[config.mk]
export PLATFORM = asap7
export DESIGN_NAME = reg_watch_fifo
export DESIGN_NICKNAME = d
export VERILOG_FILES = /design/src/rtl/watch_pkg.sv /design/src/rtl/sync_fifo_core.sv /design/src/rtl/reg_watch_fifo.sv
export SDC_FILE = /design/constraint.sdc
export NUM_CORES = 1
export LEC_CHECK = 0
export BUFFER_PORTS_ARGS = -buffer_cell BUFx2_ASAP7_75t_R
export CAP_MARGIN = 15
export CORE_MARGIN = 1.2
export CORE_UTILIZATION = 60
export CORNER = TC
export DETAILED_ROUTE_END_ITERATION = 16
export HOLD_SLACK_MARGIN = 6.0
export PLACE_DENSITY = 0.88
export SYNTH_ARGS = -nofsm -noshare
export SYNTH_HDL_FRONTEND = slang
export SYNTH_SLANG_ARGS = --single-unit
[constraint.sdc]
# times in ps, capacitances in fF
create_clock -name clk -period 460 [get_ports clk]
set_clock_uncertainty 5 [all_clocks]
set_input_delay 23 -clock clk [delete_from_list [all_inputs] [get_ports clk]]
set_output_delay 23 -clock clk [all_outputs]
set_load 2 [all_outputs]
[src/rtl/watch_pkg.sv]
// -----------------------------------------------------------------------------
// watch_pkg
// Shared constants for the register-watch FIFO: default geometry, drop-counter
// sizing and the stored-entry width formula.
//
// Optional feature macro: REG_WATCH_TIMESTAMP_EN
//   When defined, every stored entry carries a TS_W-bit cycle stamp above the
//   data bits, so the entry width becomes DATA_W + TS_W.
// -----------------------------------------------------------------------------
package watch_pkg;

  localparam int DATA_W_DEF = 8;
  localparam int DEPTH_DEF  = 16;
  localparam int TS_W_DEF   = 16;

  localparam int                    DROP_CNT_W   = 8;
  localparam logic [DROP_CNT_W-1:0] DROP_CNT_MAX = DROP_CNT_W'(255);

`ifdef REG_WATCH_TIMESTAMP_EN
  localparam bit TS_EN = 1'b1;
`else
  localparam bit TS_EN = 1'b0;
`endif

  // Width of one FIFO entry: the stamp (if any) sits above the data.
  function automatic int entry_width(int data_w, int ts_w);
    return TS_EN ? (data_w + ts_w) : data_w;
  endfunction

endpackage : watch_pkg

[src/rtl/sync_fifo_core.sv]
// -----------------------------------------------------------------------------
// sync_fifo_core
// Generic single-clock FIFO with a registered show-ahead head. The head entry
// is held in an output register so o_data/o_valid come straight from flops.
// A write in cycle N is visible at the head in N+1 (no bypass), and after a
// pop the next entry appears on the following cycle with no bubble.
//
// Ports:
//   clk, rst_n     clock, asynchronous active-low reset
//   i_push         push request (dropped when full without a pop)
//   i_push_data    entry to store
//   i_ready        sink accepts the head entry this cycle
//   o_valid        head entry available
//   o_data         head entry (holds its last value while o_valid=0)
//   o_level        occupancy 0..DEPTH
//   o_drop         push request rejected this cycle (full, no pop)
//
// Parameters: W = entry width, DEPTH = entries (power of two, >= 2).
// -----------------------------------------------------------------------------
module sync_fifo_core #(
  parameter int W     = 8,
  parameter int DEPTH = 16
) (
  input  logic                   clk,
  input  logic                   rst_n,
  input  logic                   i_push,
  input  logic [W-1:0]           i_push_data,
  input  logic                   i_ready,
  output logic                   o_valid,
  output logic [W-1:0]           o_data,
  output logic [$clog2(DEPTH):0] o_level,
  output logic                   o_drop
);

  localparam int PTR_W = $clog2(DEPTH);
  localparam int LVL_W = PTR_W + 1;

  logic [W-1:0]     r_mem [DEPTH];
  logic [PTR_W-1:0] r_wptr;
  logic [PTR_W-1:0] r_rptr;
  logic [LVL_W-1:0] r_level;
  logic             r_valid;
  logic [W-1:0]     r_data;

  logic             w_pop;
  logic             w_full;
  logic             w_wr;
  logic [PTR_W-1:0] w_rptr_nxt;
  logic [LVL_W-1:0] w_level_nxt;
  logic [LVL_W-1:0] w_remain;
  logic [W-1:0]     w_head_nxt;

  assign w_pop  = r_valid && i_ready;
  assign w_full = (r_level == LVL_W'(DEPTH));
  // A pop frees the slot the push needs, so full+pop still accepts the push.
  assign w_wr   = i_push && (!w_full || w_pop);

  // NOTE: every signal written in always_comb gets a default first, so no
  // path leaves it unassigned and no latch is inferred.
  always_comb begin
    w_level_nxt = r_level;
    w_rptr_nxt  = r_rptr + PTR_W'(w_pop);
    w_remain    = r_level - LVL_W'(w_pop);
    w_head_nxt  = r_data;
    unique case ({w_wr, w_pop})
      2'b10:   w_level_nxt = r_level + LVL_W'(1);
      2'b01:   w_level_nxt = r_level - LVL_W'(1);
      default: w_level_nxt = r_level;
    endcase
    // If nothing older survives this cycle's pop, the new head is the entry
    // being written right now; otherwise it is already in memory.
    if (w_remain == '0) begin
      if (w_wr) w_head_nxt = i_push_data;
    end else begin
      w_head_nxt = r_mem[w_rptr_nxt];
    end
  end

  // NOTE: storage has no reset; validity is tracked by the pointers and level,
  // so clearing the array would only cost reset fan-out.
  always_ff @(posedge clk) begin
    if (w_wr) r_mem[r_wptr] <= i_push_data;
  end

  // NOTE: sequential state uses non-blocking assignments so every flop samples
  // pre-edge values regardless of statement order.
  always_ff @(posedge clk or negedge rst_n) begin
    if (!rst_n) begin
      r_wptr  <= '0;
      r_rptr  <= '0;
      r_level <= '0;
      r_valid <= 1'b0;
      r_data  <= '0;
    end else begin
      if (w_wr) r_wptr <= r_wptr + PTR_W'(1);
      r_rptr  <= w_rptr_nxt;
      r_level <= w_level_nxt;
      r_valid <= (w_level_nxt != '0);
      r_data  <= w_head_nxt;
    end
  end

  assign o_valid = r_valid;
  assign o_data  = r_data;
  assign o_level = r_level;
  assign o_drop  = i_push && !w_wr;

endmodule : sync_fifo_core

[src/rtl/reg_watch_fifo.sv]
// -----------------------------------------------------------------------------
// reg_watch_fifo
// Watches one 8-bit register/ALU bus and logs value changes (or every
// qualified sample) into a FIFO drained through a valid/ready port. Tracks
// dropped pushes with a sticky overflow flag and a saturating drop counter.
//
// Ports:
//   clk, rst_n     clock, asynchronous active-low reset
//   sample_en      qualifies data_in this cycle
//   capture_all    1: push every qualified sample, 0: push only on change
//   data_in        watched bus value
//   out_valid      head entry available
//   out_ready      sink accepts the head entry
//   out_data       head entry value
//   level          occupancy 0..DEPTH
//   overflow       sticky: at least one push was dropped
//   clr_overflow   clears overflow and drop_cnt (a same-cycle drop wins)
//   drop_cnt       saturating count of dropped pushes
//   out_ts         (REG_WATCH_TIMESTAMP_EN only) stamp of the head entry
//
// Optional feature macro: REG_WATCH_TIMESTAMP_EN adds a free-running TS_W-bit
// cycle counter whose value at sample time is stored with each entry.
// -----------------------------------------------------------------------------
module reg_watch_fifo #(
  parameter int DATA_W = watch_pkg::DATA_W_DEF,
  parameter int DEPTH  = watch_pkg::DEPTH_DEF,
  parameter int TS_W   = watch_pkg::TS_W_DEF
) (
  input  logic                              clk,
  input  logic                              rst_n,
  input  logic                              sample_en,
  input  logic                              capture_all,
  input  logic [DATA_W-1:0]                 data_in,
  output logic                              out_valid,
  input  logic                              out_ready,
  output logic [DATA_W-1:0]                 out_data,
  output logic [$clog2(DEPTH):0]            level,
  output logic                              overflow,
  input  logic                              clr_overflow,
`ifdef REG_WATCH_TIMESTAMP_EN
  output logic [TS_W-1:0]                   out_ts,
`endif
  output logic [watch_pkg::DROP_CNT_W-1:0]  drop_cnt
);

  import watch_pkg::*;

  localparam int ENTRY_W = entry_width(DATA_W, TS_W);

  logic [DATA_W-1:0]     r_last_seen;
  logic                  r_last_seen_vld;
  logic                  r_overflow;
  logic [DROP_CNT_W-1:0] r_drop_cnt;

  logic                  w_push_req;
  logic                  w_drop;
  logic [ENTRY_W-1:0]    w_entry_in;
  logic [ENTRY_W-1:0]    w_entry_out;

  // Change detector: the first qualified sample after reset always pushes.
  assign w_push_req = sample_en &&
                      (capture_all || !r_last_seen_vld || (data_in != r_last_seen));

  always_ff @(posedge clk or negedge rst_n) begin
    if (!rst_n) begin
      r_last_seen     <= '0;
      r_last_seen_vld <= 1'b0;
    end else if (sample_en) begin
      // Tracks the bus even when the push is dropped, so a burst of drops
      // does not turn into a burst of stale "changes" later.
      r_last_seen     <= data_in;
      r_last_seen_vld <= 1'b1;
    end
  end

`ifdef REG_WATCH_TIMESTAMP_EN
  logic [TS_W-1:0] r_ts;

  always_ff @(posedge clk or negedge rst_n) begin
    if (!rst_n) r_ts <= '0;
    else        r_ts <= r_ts + TS_W'(1);
  end

  assign w_entry_in = {r_ts, data_in};
  assign out_ts     = w_entry_out[ENTRY_W-1 -: TS_W];
`else
  assign w_entry_in = data_in;
`endif

  sync_fifo_core #(
    .W     (ENTRY_W),
    .DEPTH (DEPTH)
  ) u_core (
    .clk         (clk),
    .rst_n       (rst_n),
    .i_push      (w_push_req),
    .i_push_data (w_entry_in),
    .i_ready     (out_ready),
    .o_valid     (out_valid),
    .o_data      (w_entry_out),
    .o_level     (level),
    .o_drop      (w_drop)
  );

  // A drop in the same cycle as clr_overflow wins: the flag stays set and the
  // counter restarts at one rather than zero.
  always_ff @(posedge clk or negedge rst_n) begin
    if (!rst_n) begin
      r_overflow <= 1'b0;
      r_drop_cnt <= '0;
    end else if (w_drop) begin
      r_overflow <= 1'b1;
      if (clr_overflow)                    r_drop_cnt <= DROP_CNT_W'(1);
      else if (r_drop_cnt != DROP_CNT_MAX) r_drop_cnt <= r_drop_cnt + DROP_CNT_W'(1);
    end else if (clr_overflow) begin
      r_overflow <= 1'b0;
      r_drop_cnt <= '0;
    end
  end

  assign out_data = w_entry_out[DATA_W-1:0];
  assign overflow = r_overflow;
  assign drop_cnt = r_drop_cnt;

endmodule : reg_watch_fifo

==> key figures, run 1 <==
Setup path
  • Critical Path, Cell by Cell: XNOR2x1 -> OR5x1 -> OA31x2 -> NAND2x1 -> OR4x1 -> OA21x2
  • R2r endpoint: u_core.r_mem[9][1]$_DFFE_PP_
  • Worst R2R Start: r_last_seen[6]$_DFFE_PN0P_
  • Worst reg2reg path depth: 6
  • Worst path max stage delay: 87 ps
  • Worst path slowest cell: OR4x1
  • Setup crit end kind: flop
  • Critical Path Start Type: flop
  • CP Class: flop to flop
  • Data required time at the worst endpoint: 527 ps
  • Reg2Reg Setup Slack: 21 ps
  • WP data arrival: 506 ps
  • CP max FO: 16

STA
  • Slew headroom: 37.2%
  • Worst-margin pin slew: 201 ps
  • Final hold violations: 0
  • Final min period: 439 ps
  • Slew Limit Fails: 0
  • RSZ-0062 raised after global routing: no
  • Total Negative Setup Slacks: 0 ps
  • Fmax: 2280 MHz
  • Tcrit/Tclk final: 95.5%
  • Final setup viols: 0

GRT
  • First-pass GRT wire length: 3.86 mm
  • Total track usage: 10.6%
  • Overflow after GRT: 0
  • Largest net degree at the start of global routing: 65
  • Vias in the first global route: 7565

Yosys
  • Synth warnings: 1
  • #FFs+latches synth: 168
  • Seq/Total Area, Yosys: 42.3%
  • Cell variety after synth: 38
  • Synthesized area per cell: 0.141 µm²
  • Cells after Synth: 878
  • Synth Cell Area: 124 µm²

Min path
  • Worst min-delay path class: input port to async pin

Cells and area
  • # diodes: 0
  • Fin cells: 1051
  • Design Area, Final: 134 µm²
  • Ratio of cells with drive above 1 in the final layout: 32.4%
  • Area growth, synth to finish: 7.70%
  • Fillers: 920
  • Layout net count: 949
  • Commonest non-fill, non-tap cell in the layout: NAND2x1
  • Highest-count cells in the layout ignoring fill and taps: NAND2x1, OA21x2, DFFHQNx1, AND3x1, AOI211x1

Die
  • Placeable core region: 201 µm²
  • Starting Density: 61.7%
  • DIE AREA: 281 µm²
  • Row count: 52
  • Die X: 16.8 µm
  • Die H: 16.8 µm
  • Ports: 37

Detailed routing
  • Vias: 8419
  • 1st-pass router iterations: 4
  • Routed Antenna Nets: 0
  • Vias/cell: 8.01
  • Average routed wire per standard cell: 2.32 µm
  • # DRC: 0
  • WL final: 2.44 mm
  • Initial drt markers: 266

CTS
  • CTS resizes: 0
  • CTS root buffer: BUFx4
  • Worst-Skew Late Latency: 87 ps
  • CTS tree: built
  • CTS H-Tree Depth: 4
  • Num CTS Buffers: 17
  • Maximum clock path buffer count: 2
  • CTS sink cnt: 168
  • Clk slew on worst S/H paths: 18 ps

Place
  • GPL Wtd Cong: 0.580
  • Dpl hpwl: 1.56 mm
  • Placed instance count: 993
  • Post-Place Cell Area: 127 µm²
  • Port Buf Inserts: 36

Power and ir drop
  • Lkg Pwr: 98.9 nW
  • Power Dens Cells: 18000 nW/µm²
  • Worst vdd ir: 0.00837 V

Outcome
  • Status: finished clean

Run
  • Max Cap Violations: 0
## metrics by stage
step | total power (W) | utilization [%] | setup slack [ps] | hold WS [ps]
after CTS | 0.00240 | 66.5 | 28.7 | 9.59
after global placement | 0.00202 | 63.0 | 35.8 | 39.9
final | 0.00241 | 66.5 | 20.9 | 7.04
after detailed placement | 0.00204 | 63.0 | 29.7 | 40.2
after global routing | 0.00247 | 66.5 | 11.8 | 6.57
after floorplan | 0.00191 | - | 65.8 | -3.16
## what timing repair did
item	CTS	global route
hold endpoints to repair	177	0
setup buffers	0	0
hold buffers	26	0
## routing by layer
metal	routed length, µm	vias up	global-route usage, %
M7	0	-	0
M3	1220	648	21.6
M2	834	4574	25.1
M5	52	0	2.17
M6	0	0	0
M1	-	3128	-
M4	326	69	2.54
## logic make-up (layout without fill, tap and decap cells)
kind of cell,count (synthesis),in the layout,synth area share (%)
XOR/XNOR,20,20,2.66
buffers and inverters,127,157,6.98
AO/OA/AOI/OAI,257,257,25.7
AND/OR/NAND/NOR,304,304,22.2
other,1,40,0.0353
adder cells (fa/ha/maj),1,1,0.165
flip-flops,168,168,42.3
## power breakdown
group | internal [W] | leakage (nW) | switching, W
Clock | 0.000189 | 7.12 | 0.000175
Sequential | 0.000768 | 35.8 | 0.000164
Combinational | 0.000562 | 55.9 | 0.000548
## cells in the mapped netlist (all sizes together)
cell	number	area share, %
DFFHQN	128	30
NOR3	2	0.26
AOI221	1	0.16
OAI21	3	0.28
INV	36	1.3
AO31	1	0.19
OA21	138	11
BUF	91	5.7
OR2	4	0.28
AO21	24	1.7
DFFASRHQN	40	12
OA211	3	0.28
AND4	2	0.16
AND5	2	0.19
OA33	16	1.9
AOI211	64	9.0
AND2	8	0.61
OR3	18	1.3
FA	1	0.16
AO221	1	0.12
XNOR2	16	2.1
AOI21	1	0.094
AO32	3	0.28
XOR2	4	0.52
TIEHI	1	0.035
OR4	16	1.3
AND3	77	5.4
AO22	1	0.11
NAND2	146	10
OR5	8	0.75
NOR2	20	1.5
OA31	1	0.18
NAND3	1	0.13
## state kept, by name, summed over array words and instances, names as in the netlist
name,cells
u_core.r_mem,128
drop_cnt,8
r_last_seen,8
u_core.o_data,8
u_core.o_level,5
u_core.r_rptr,4
u_core.r_wptr,4
overflow,1
r_last_seen_vld,1
u_core.o_valid,1
## worst max path at each step
stage | depth (start not counted) | from | end
after floorplan | 10 | r_last_seen[6]$_DFFE_PN0P_ | u_core.o_valid$_DFF_PN0_
after global placement | 6 | r_last_seen[6]$_DFFE_PN0P_ | u_core.r_mem[9][5]$_DFFE_PP_
after detailed placement | 6 | r_last_seen[6]$_DFFE_PN0P_ | u_core.r_mem[9][1]$_DFFE_PP_
after CTS | 6 | r_last_seen[6]$_DFFE_PN0P_ | u_core.r_mem[9][4]$_DFFE_PP_
after global routing | 6 | r_last_seen[6]$_DFFE_PN0P_ | u_core.r_mem[9][4]$_DFFE_PP_
final | 6 | r_last_seen[6]$_DFFE_PN0P_ | u_core.r_mem[9][1]$_DFFE_PP_
## area by class of cell
type / count / area [µm²] / share of cell area, %
clock buffers: 20 / 3.92 / 2.94
well taps: 104 / 3.03 / 2.27
clock inverters: 12 / 1.09 / 0.819
repair buffers: 89 / 6.88 / 5.15
tie cells: 40 / 1.75 / 1.31
inverters: 36 / 1.57 / 1.18
multi-input cells: 582 / 62.8 / 47.0
flip-flops and latches: 168 / 52.5 / 39.3
## worst max-delay path: cells and delay by family, from the launching register on
family          cells  cell delay (ps)
xor+xnor            1               30
flops               1               83
simple gates        3              208
compound gates      2               88
Note: power is estimated with default switching activity, not from simulation.
==> inputs of run 2 (changes only) <==
--- a/config.mk
+++ b/config.mk
@@ -6,4 +6,5 @@
 export NUM_CORES = 1
 export LEC_CHECK = 0
+export ABC_AREA = 1
 export BUFFER_PORTS_ARGS = -buffer_cell BUFx2_ASAP7_75t_R
 export CAP_MARGIN = 15
==> constraint.sdc (replaced) <==
# times in ps, capacitances in fF
create_clock -name clk -period 460 [get_ports clk]
set_clock_uncertainty 5 [all_clocks]
set_input_delay 46 -clock clk [delete_from_list [all_inputs] [get_ports clk]]
set_output_delay 46 -clock clk [all_outputs]
set_load 2 [all_outputs]
==> key figures, run 2 <==
Power and ir drop
  • Clock share of power: 14.1% (-1.0 points)
  • Internal: 0.00154 W (+1.1%)
  • Lkg Pwr: 102 nW (+3.3%)
  • Worst vdd ir: 0.00830 V (-0.86%)
  • Total chip power: 0.00257 W (+6.7%)
  • Psw: 0.00103 W (+16%)
  • Sequential power share: 37.4% (-1.3 points)
  • Combinational share of power: 48.5% (+2.3 points)
  • Power Dens Cells: 19000 nW/µm² (+5.6%)
  • Switching Fraction: 40.2% (+3.3 points)

Setup path
  • WP data arrival: 485 ps (-21 ps)
  • Data required time at the worst endpoint: 520 ps (-7 ps)
  • Critical Path Start Type: flop
  • Setup crit end kind: flop
  • CP max FO: 8 (-8)
  • Reg2Reg Setup Slack: 35 ps (+14 ps)
  • CP Class: flop to flop

STA
  • Fmax: 2350 MHz (+3.2%)
  • Final hold violations: 0 (unchanged)
  • Worst-margin pin slew: 152 ps (-49.3 ps)
  • Final setup viols: 0 (unchanged)
  • Min setup slack post-route: 34.7 ps (+13.8 ps)
  • Slew Limit Fails: 0 (unchanged)
  • Tcrit/Tclk final: 92.5% (-3.0 points)
  • Final min period: 425 ps (-13.8 ps)
  • Slew headroom: 52.6% (+15 points)
  • Total Negative Setup Slacks: 0 ps (unchanged)
  • RSZ-0062 raised after global routing: no

Cells and area
  • # diodes: 0 (unchanged)
  • Layout net count: 998 (+5.2%)
  • Highest-count cells in the layout ignoring fill and taps: AO21x1, DFFHQNx1, OAI21x1, NAND2x1, NOR2x1
  • Multi-input gate area: 64.2 µm² (+2.2%)
  • Commonest non-fill, non-tap cell in the layout: AO21x1
  • Ratio of cells with drive above 1 in the final layout: 18.7% (-14 points)
  • Area growth, synth to finish: 5.93%
  • Fillers: 974 (+5.9%)
  • Design Area, Final: 135 µm² (+1.0%)
  • Max reg flops: 128 (unchanged)
  • Area occupied by registers: 52.5 µm² (unchanged)
  • Top reg by flops: u_core.r_mem

Yosys
  • Adder-Cell Fraction of Synth Area: 0.160% (-0.0043 points)
  • Most numerous cell in the Yosys netlist: AO21x1
  • Seq/Total Area, Yosys: 41.2% (-1.1 points)
  • Cell variety after synth: 37 (-2.6%)
  • Yosys top cell area share: 29.3% (-0.79 points)
  • Post-synth ARST share: 23.8% (unchanged)
  • Commonest cells post-synth: AO21x1, DFFHQNx1, OAI21x1, NAND2x1, NOR2x1
  • Simple-Gate Fraction of Synth Area: 18.9% (-3.2 points)
  • Main combinational cell family by area after synthesis: compound AO/OA/AOI/OAI gates
  • Post-synth top area cell: DFFHQNx1
  • Synth Flop Type: DFFHQNx1
  • Compound-Gate Fraction of Synth Area: 28.0% (+2.3 points)
  • Synthesized area per cell: 0.138 µm² (-2.5%)
  • Cells after Synth: 925 (+5.4%)
  • Synth Cell Area: 127 µm² (+2.7%)
  • #FFs+latches synth: 168 (unchanged)
  • XOR/XNOR Fraction of Synth Area: 3.33% (+0.67 points)
  • Synth warnings: 1 (unchanged)
  • Area contributors post-synth: DFFHQNx1, DFFASRHQNx1, OAI21x1

CTS
  • CTS H-Tree Depth: 4 (unchanged)
  • CTS sink cnt: 168 (unchanged)
  • Clk slew on worst S/H paths: 17 ps (about the same)
  • Maximum clock path buffer count: 2 (unchanged)
  • CTS root buffer: BUFx4
  • Worst-Skew Late Latency: 85 ps (about the same)
  • Num CTS Buffers: 17 (unchanged)
  • CTS tree: built

GRT
  • GR peak layer: M2
  • M4 Resource Use GR: 2.11% (-0.43 points)
  • Largest net degree at the start of global routing: 66 (+1.5%)
  • Vias in the first global route: 7363 (-2.7%)
  • GR Util M2: 22.7% (-2.5 points)
  • First-pass GRT wire length: 3.65 mm (-5.5%)
  • Grt M3 use: 21.2% (-0.39 points)
  • Overflow after GRT: 0 (unchanged)
  • Total track usage: 9.92% (-0.66 points)

Place
  • Port Buf Inserts: 36 (unchanged)
  • Dpl hpwl: 1.54 mm (-1.2%)
  • Post-Place Cell Area: 129 µm² (+2.2%)
  • Post-place setup slack: 43.4 ps (+13.7 ps)
  • GPL Wtd Cong: 0.547 (-5.8%)

Min path
  • Worst min-delay path class: input port to flop

Die
  • Starting Density: 61.3% (-0.45 points)
  • Row count: 53 (+1.9%)
  • Die H: 17.0 µm (+1.2%)
  • Placeable core region: 208 µm² (+3.5%)
  • DIE AREA: 288 µm² (+2.3%)
  • Die X: 17.0 µm (+1.2%)
  • Ports: 37 (unchanged)

Detailed routing
  • M3 routed WL: 1.19 mm (-2.5%)
  • 1st-pass router iterations: 4 (unchanged)
  • Vias/cell: 7.32 (-8.6%)
  • Initial drt markers: 141 (-47%)
  • # DRC: 0 (unchanged)
  • Routed length on M2: 801 µm (-4.0%)
  • Routed Antenna Nets: 0 (unchanged)
  • DR WL M4: 232 µm (-29%)
  • Vias: 8064 (-4.2%)
  • WL final: 2.27 mm (-6.7%)
  • Average routed wire per standard cell: 2.06 µm (-11%)

Outcome
  • Status: finished clean

Run
  • Max Cap Violations: 0 (unchanged)
run 2: final timing paths:
kind / cells after the start / startpoint / endpoint
hold reg to reg: 1 / u_core.r_mem[1][5]$_DFFE_PP_ / u_core.r_mem[1][5]$_DFFE_PP_
min in group asynchronous: 4 / rst_n / u_core.o_level[4]$_DFF_PN0_
max in group asynchronous: 5 / rst_n / u_core.r_rptr[2]$_DFF_PN0_
hold / removal: 4 / clr_overflow / drop_cnt[1]$_DFFE_PN0P_
setup / recovery: 15 / r_last_seen[3]$_DFFE_PN0P_ / u_core.o_valid$_DFF_PN0_
setup reg to reg: 15 / r_last_seen[3]$_DFFE_PN0P_ / u_core.o_valid$_DFF_PN0_
run 2: power groups by stage:
stage / clock, W / combinational (W) / sequential, W
3_3_place_gp: 0 / 0.00122 / 0.000970
6_report: 0.000361 / 0.00125 / 0.000960
4_1_cts: 0.000361 / 0.00125 / 0.000960
5_1_grt: 0.000374 / 0.00130 / 0.000972
3_5_place_dp: 0 / 0.00124 / 0.000974
2_1_floorplan: 0 / 0.00113 / 0.000950
run 2: kinds of logic (layout without fill, tap and decap cells):
logic type      count (synthesis)  in the layout
xor+xnor                       26             26
buf+inv                       132            163
simple gates                  257            257
other cells                     1             40
flops                         168            168
fa+ha+maj                       1              1
compound gates                340            340
run 2: repair_timing:
| item | in CTS | in global routing |
|---|---|---|
| setup buffers | 0 | 0 |
| endpoints found under the setup margin | 0 | 0 |
| hold buffers | 8 | 0 |
| gates resized for setup | 0 | 0 |
| hold endpoints to repair | 54 | 0 |
run 2: critical path, cell delays in order, from the launching register on:
cell and delay [ps]:
DFFASRHQNx1 76, XOR2x2 42, NAND2x1 10, NOR2x1 12, NAND2x1 10, OAI21x1 24, NAND2x2 29, FAx1 47
NOR2x1 31, INVx1 17, NOR3x1 19, AOI21x1 19, OAI21x1 15, NAND2x2 17, NOR2x1 17, NAND2x2 12
run 2: layer usage:
layer	vias up	part of all wire [%]
M6	0	0
M2	4432	35
M7	-	0
M1	3114	-
M4	58	10
M5	0	2.0
M3	460	52
run 2: final cells by class:
type	instances	share of cell area, %
timing repair buffer	70	4.15
sequential	168	38.9
tie	40	1.30
tap	106	2.29
multi-input combinational	624	47.6
inverter	62	2.09
clock inverter	9	0.584
clock buffer	22	3.09
run 2: stage by stage:
step / utilization (%) / instances / hold WS [ps]
CTS: 64.9 / 1101 / 10.3
finish: 64.9 / 1101 / 13.0
global placement: 62.2 / 1062 / 46.1
detailed placement: 62.2 / 1062 / 46.5
floorplan: - / 964 / 19.8
global route: 64.9 / 1101 / 10.4
==> inputs of run 3 (changes only) <==
- CAP_MARGIN: 15 -> default
- CORE_MARGIN: 1.2 -> default
==> key figures, run 3 (synthesis gave the netlist of run 2 again) <==
CTS
  • CTS sink cnt: 168 (unchanged)
  • CTS tree: built
  • Worst-Skew Late Latency: 87 ps (about the same)
  • Clk slew on worst S/H paths: 18 ps (+2 ps)
  • Maximum clock path buffer count: 2 (unchanged)
  • Num CTS Buffers: 17 (unchanged)
  • Post CTS Setup Buffer Count: 0 (unchanged)
  • CTS H-Tree Depth: 4 (unchanged)
  • CTS root buffer: BUFx4

Setup path
  • Reg2Reg Setup Slack: 33 ps (about the same)
  • Worst path max stage delay: 75 ps (about the same)
  • Worst path slowest cell: DFFASRHQNx1
  • Critical Path Start Type: flop
  • Data required time at the worst endpoint: 520 ps (about the same)
  • CP max FO: 8 (unchanged)
  • CP Class: flop to flop
  • WP data arrival: 487 ps (+2 ps)
  • Critical Path, Cell by Cell: XOR2x2 -> NAND2x1 -> NOR2x1 -> NAND2x1 -> OAI21x1 -> NAND2x2 -> FAx1 -> NOR2x1 -> INVx1 -> NOR3x1 -> AOI21x1 -> OAI21x1 -> NAND2x2 -> NOR2x1 -> NAND2x2
  • Setup crit end kind: flop

Cells and area
  • Layout net count: 1003 (+0.50%)
  • # diodes: 0 (unchanged)
  • Fillers: 982 (+0.82%)
  • Highest-count cells in the layout ignoring fill and taps: AO21x1, DFFHQNx1, OAI21x1, NAND2x1, NOR2x1
  • Ratio of cells with drive above 1 in the final layout: 19.2% (+0.49 points)
  • Commonest non-fill, non-tap cell in the layout: AO21x1
  • Top reg by flops: u_core.r_mem
  • Multi-input gate area: 64.2 µm² (unchanged)
  • Fin cells: 1107 (+0.54%)
  • Area occupied by registers: 52.5 µm² (unchanged)
  • Area growth, synth to finish: 7.26%
  • Max reg flops: 128 (unchanged)

STA
  • RSZ-0062 raised after global routing: no
  • Tcrit/Tclk final: 92.8% (+0.32 points)
  • Final hold slack: 13.6 ps (+0.653 ps)
  • Final setup viols: 0 (unchanged)
  • Worst-margin pin slew: 163 ps (+11.2 ps)
  • Total Negative Setup Slacks: 0 ps (unchanged)
  • Slew headroom: 49.1% (-3.5 points)
  • Final hold violations: 0 (unchanged)
  • Fmax: 2340 MHz (-0.35%)
  • Slew Limit Fails: 0 (unchanged)
  • Final min period: 427 ps (+1.49 ps)

Power and ir drop
  • Clock share of power: 15.7% (+1.6 points)
  • Power Dens Cells: 19200 nW/µm² (+0.79%)
  • Combinational share of power: 47.7% (-0.8 points)
  • Sequential power share: 36.6% (-0.8 points)
  • Switching Fraction: 39.7% (-0.43 points)
  • Psw: 0.00104 W (+0.96%)
  • Internal: 0.00158 W (+2.8%)
  • Worst vdd ir: 0.00617 V (-26%)
  • Lkg Pwr: 104 nW (+1.9%)

Detailed routing
  • Initial drt markers: 128 (-9.2%)
  • Routed Antenna Nets: 0 (unchanged)
  • Vias/cell: 7.30 (-0.34%)
  • WL final: 2.30 mm (+1.1%)
  • Vias: 8080 (+0.20%)
  • Average routed wire per standard cell: 2.07 µm (+0.60%)
  • # DRC: 0 (unchanged)
  • 1st-pass router iterations: 4 (unchanged)

Run
  • Max Cap Violations: 0 (unchanged)

GRT
  • Largest net degree at the start of global routing: 53 (-20%)
  • Overflow after GRT: 0 (unchanged)
  • Vias in the first global route: 7539 (+2.4%)
  • First-pass GRT wire length: 3.74 mm (+2.5%)
  • Total track usage: 10.4% (+0.53 points)

Place
  • Port Buf Inserts: 36 (unchanged)
  • Dpl hpwl: 1.52 mm (-1.6%)
  • Placed instance count: 1062 (unchanged)
  • GPL Wtd Cong: 0.579 (+5.9%)

Die
  • Placeable core region: 208 µm² (unchanged)
  • Die H: 16.6 µm (-2.4%)
  • Starting Density: 61.3% (unchanged)
  • Row count: 53 (unchanged)
  • Ports: 37 (unchanged)
  • Die X: 16.6 µm (-2.4%)
  • DIE AREA: 274 µm² (-4.7%)

Outcome
  • Status: finished clean

Min path
  • Worst min-delay path class: input port to flop
==> run 3: cell count changes in the layout (fill, tap and decap cells not counted), moves of 2 or more <==
| cell | change |
|---|---|
| BUFx4f | +3 |
| BUFx8 | -3 |
| INVx6 | +2 |
| INVx3 | -3 |
| BUFx24 | +2 |
| INVx4 | -2 |
| BUFx2 | +4 |
==> run 3: power groups by stage <==
stage	clock (W)	combinational [W]	sequential [W]
after floorplan	0	0.00113	0.000950
after global placement	0	0.00123	0.000969
after detailed placement	0	0.00124	0.000972
after CTS	0.000413	0.00125	0.000958
after global routing	0.000426	0.00131	0.000970
final	0.000411	0.00125	0.000957
==> run 3: area by class of cell <==
class | count | area share [%]
Tie cell | 40 | 1.28
Timing Repair Buffer | 75 | 4.41
Sequential cell | 168 | 38.4
Multi-Input combinational cell | 624 | 47.0
Clock buffer | 24 | 3.66
Inverter | 62 | 2.06
Tap cell | 106 | 2.26
Clock inverter | 8 | 0.897
==> run 3: final timing paths <==
kind                                            endpoint  depth (start not counted)                           from
min                              drop_cnt[7]$_DFFE_PN0P_                          4                   clr_overflow
min in group asynchronous     r_last_seen[0]$_DFFE_PN0P_                          5                          rst_n
max                             u_core.o_valid$_DFF_PN0_                         15     r_last_seen[3]$_DFFE_PN0P_
min reg2reg                u_core.r_mem[10][4]$_DFFE_PP_                          1  u_core.r_mem[10][4]$_DFFE_PP_
max reg2reg                     u_core.o_valid$_DFF_PN0_                         15     r_last_seen[3]$_DFFE_PN0P_
max in group asynchronous     r_last_seen[2]$_DFFE_PN0P_                          5                          rst_n
==> run 3: critical path: cells and delay by family (launching register included) <==
kind	cells	cell delay, ps
xor gates and xnor gates	1	43
DFF	1	75
and+or+nand+nor	9	159
AOI/OAI and AO/OA	3	56
buffers and inverters	1	18
adders and majority gates	1	47
==> run 3: what timing repair did <==
item                                   CTS  global route
endpoints found under the hold margin   59             0
hold buffers                            13             0
gates resized for setup                  0             0
==> run 3: routing by layer <==
layer  track usage [%]  wire length (µm)  up-vias
M1                   -                 -     3122
M2                24.2               807     4461
M3                22.0              1200      448
M4                2.35               246       49
M5                2.08                40        0
M6                   0                 0        0
M7                   0                 0        -
==> run 3: through the flow <==
step	total power [W]	cell area (µm²)	util, %	worst slack [ps]
3_5_place_dp	0.00221	129	62.3	45.9
6_report	0.00262	137	65.7	33.2
5_1_grt	0.00270	137	65.7	20.0
3_3_place_gp	0.00220	129	62.3	52.7
2_1_floorplan	0.00208	129	-	44.0
4_1_cts	0.00262	137	65.7	40.9
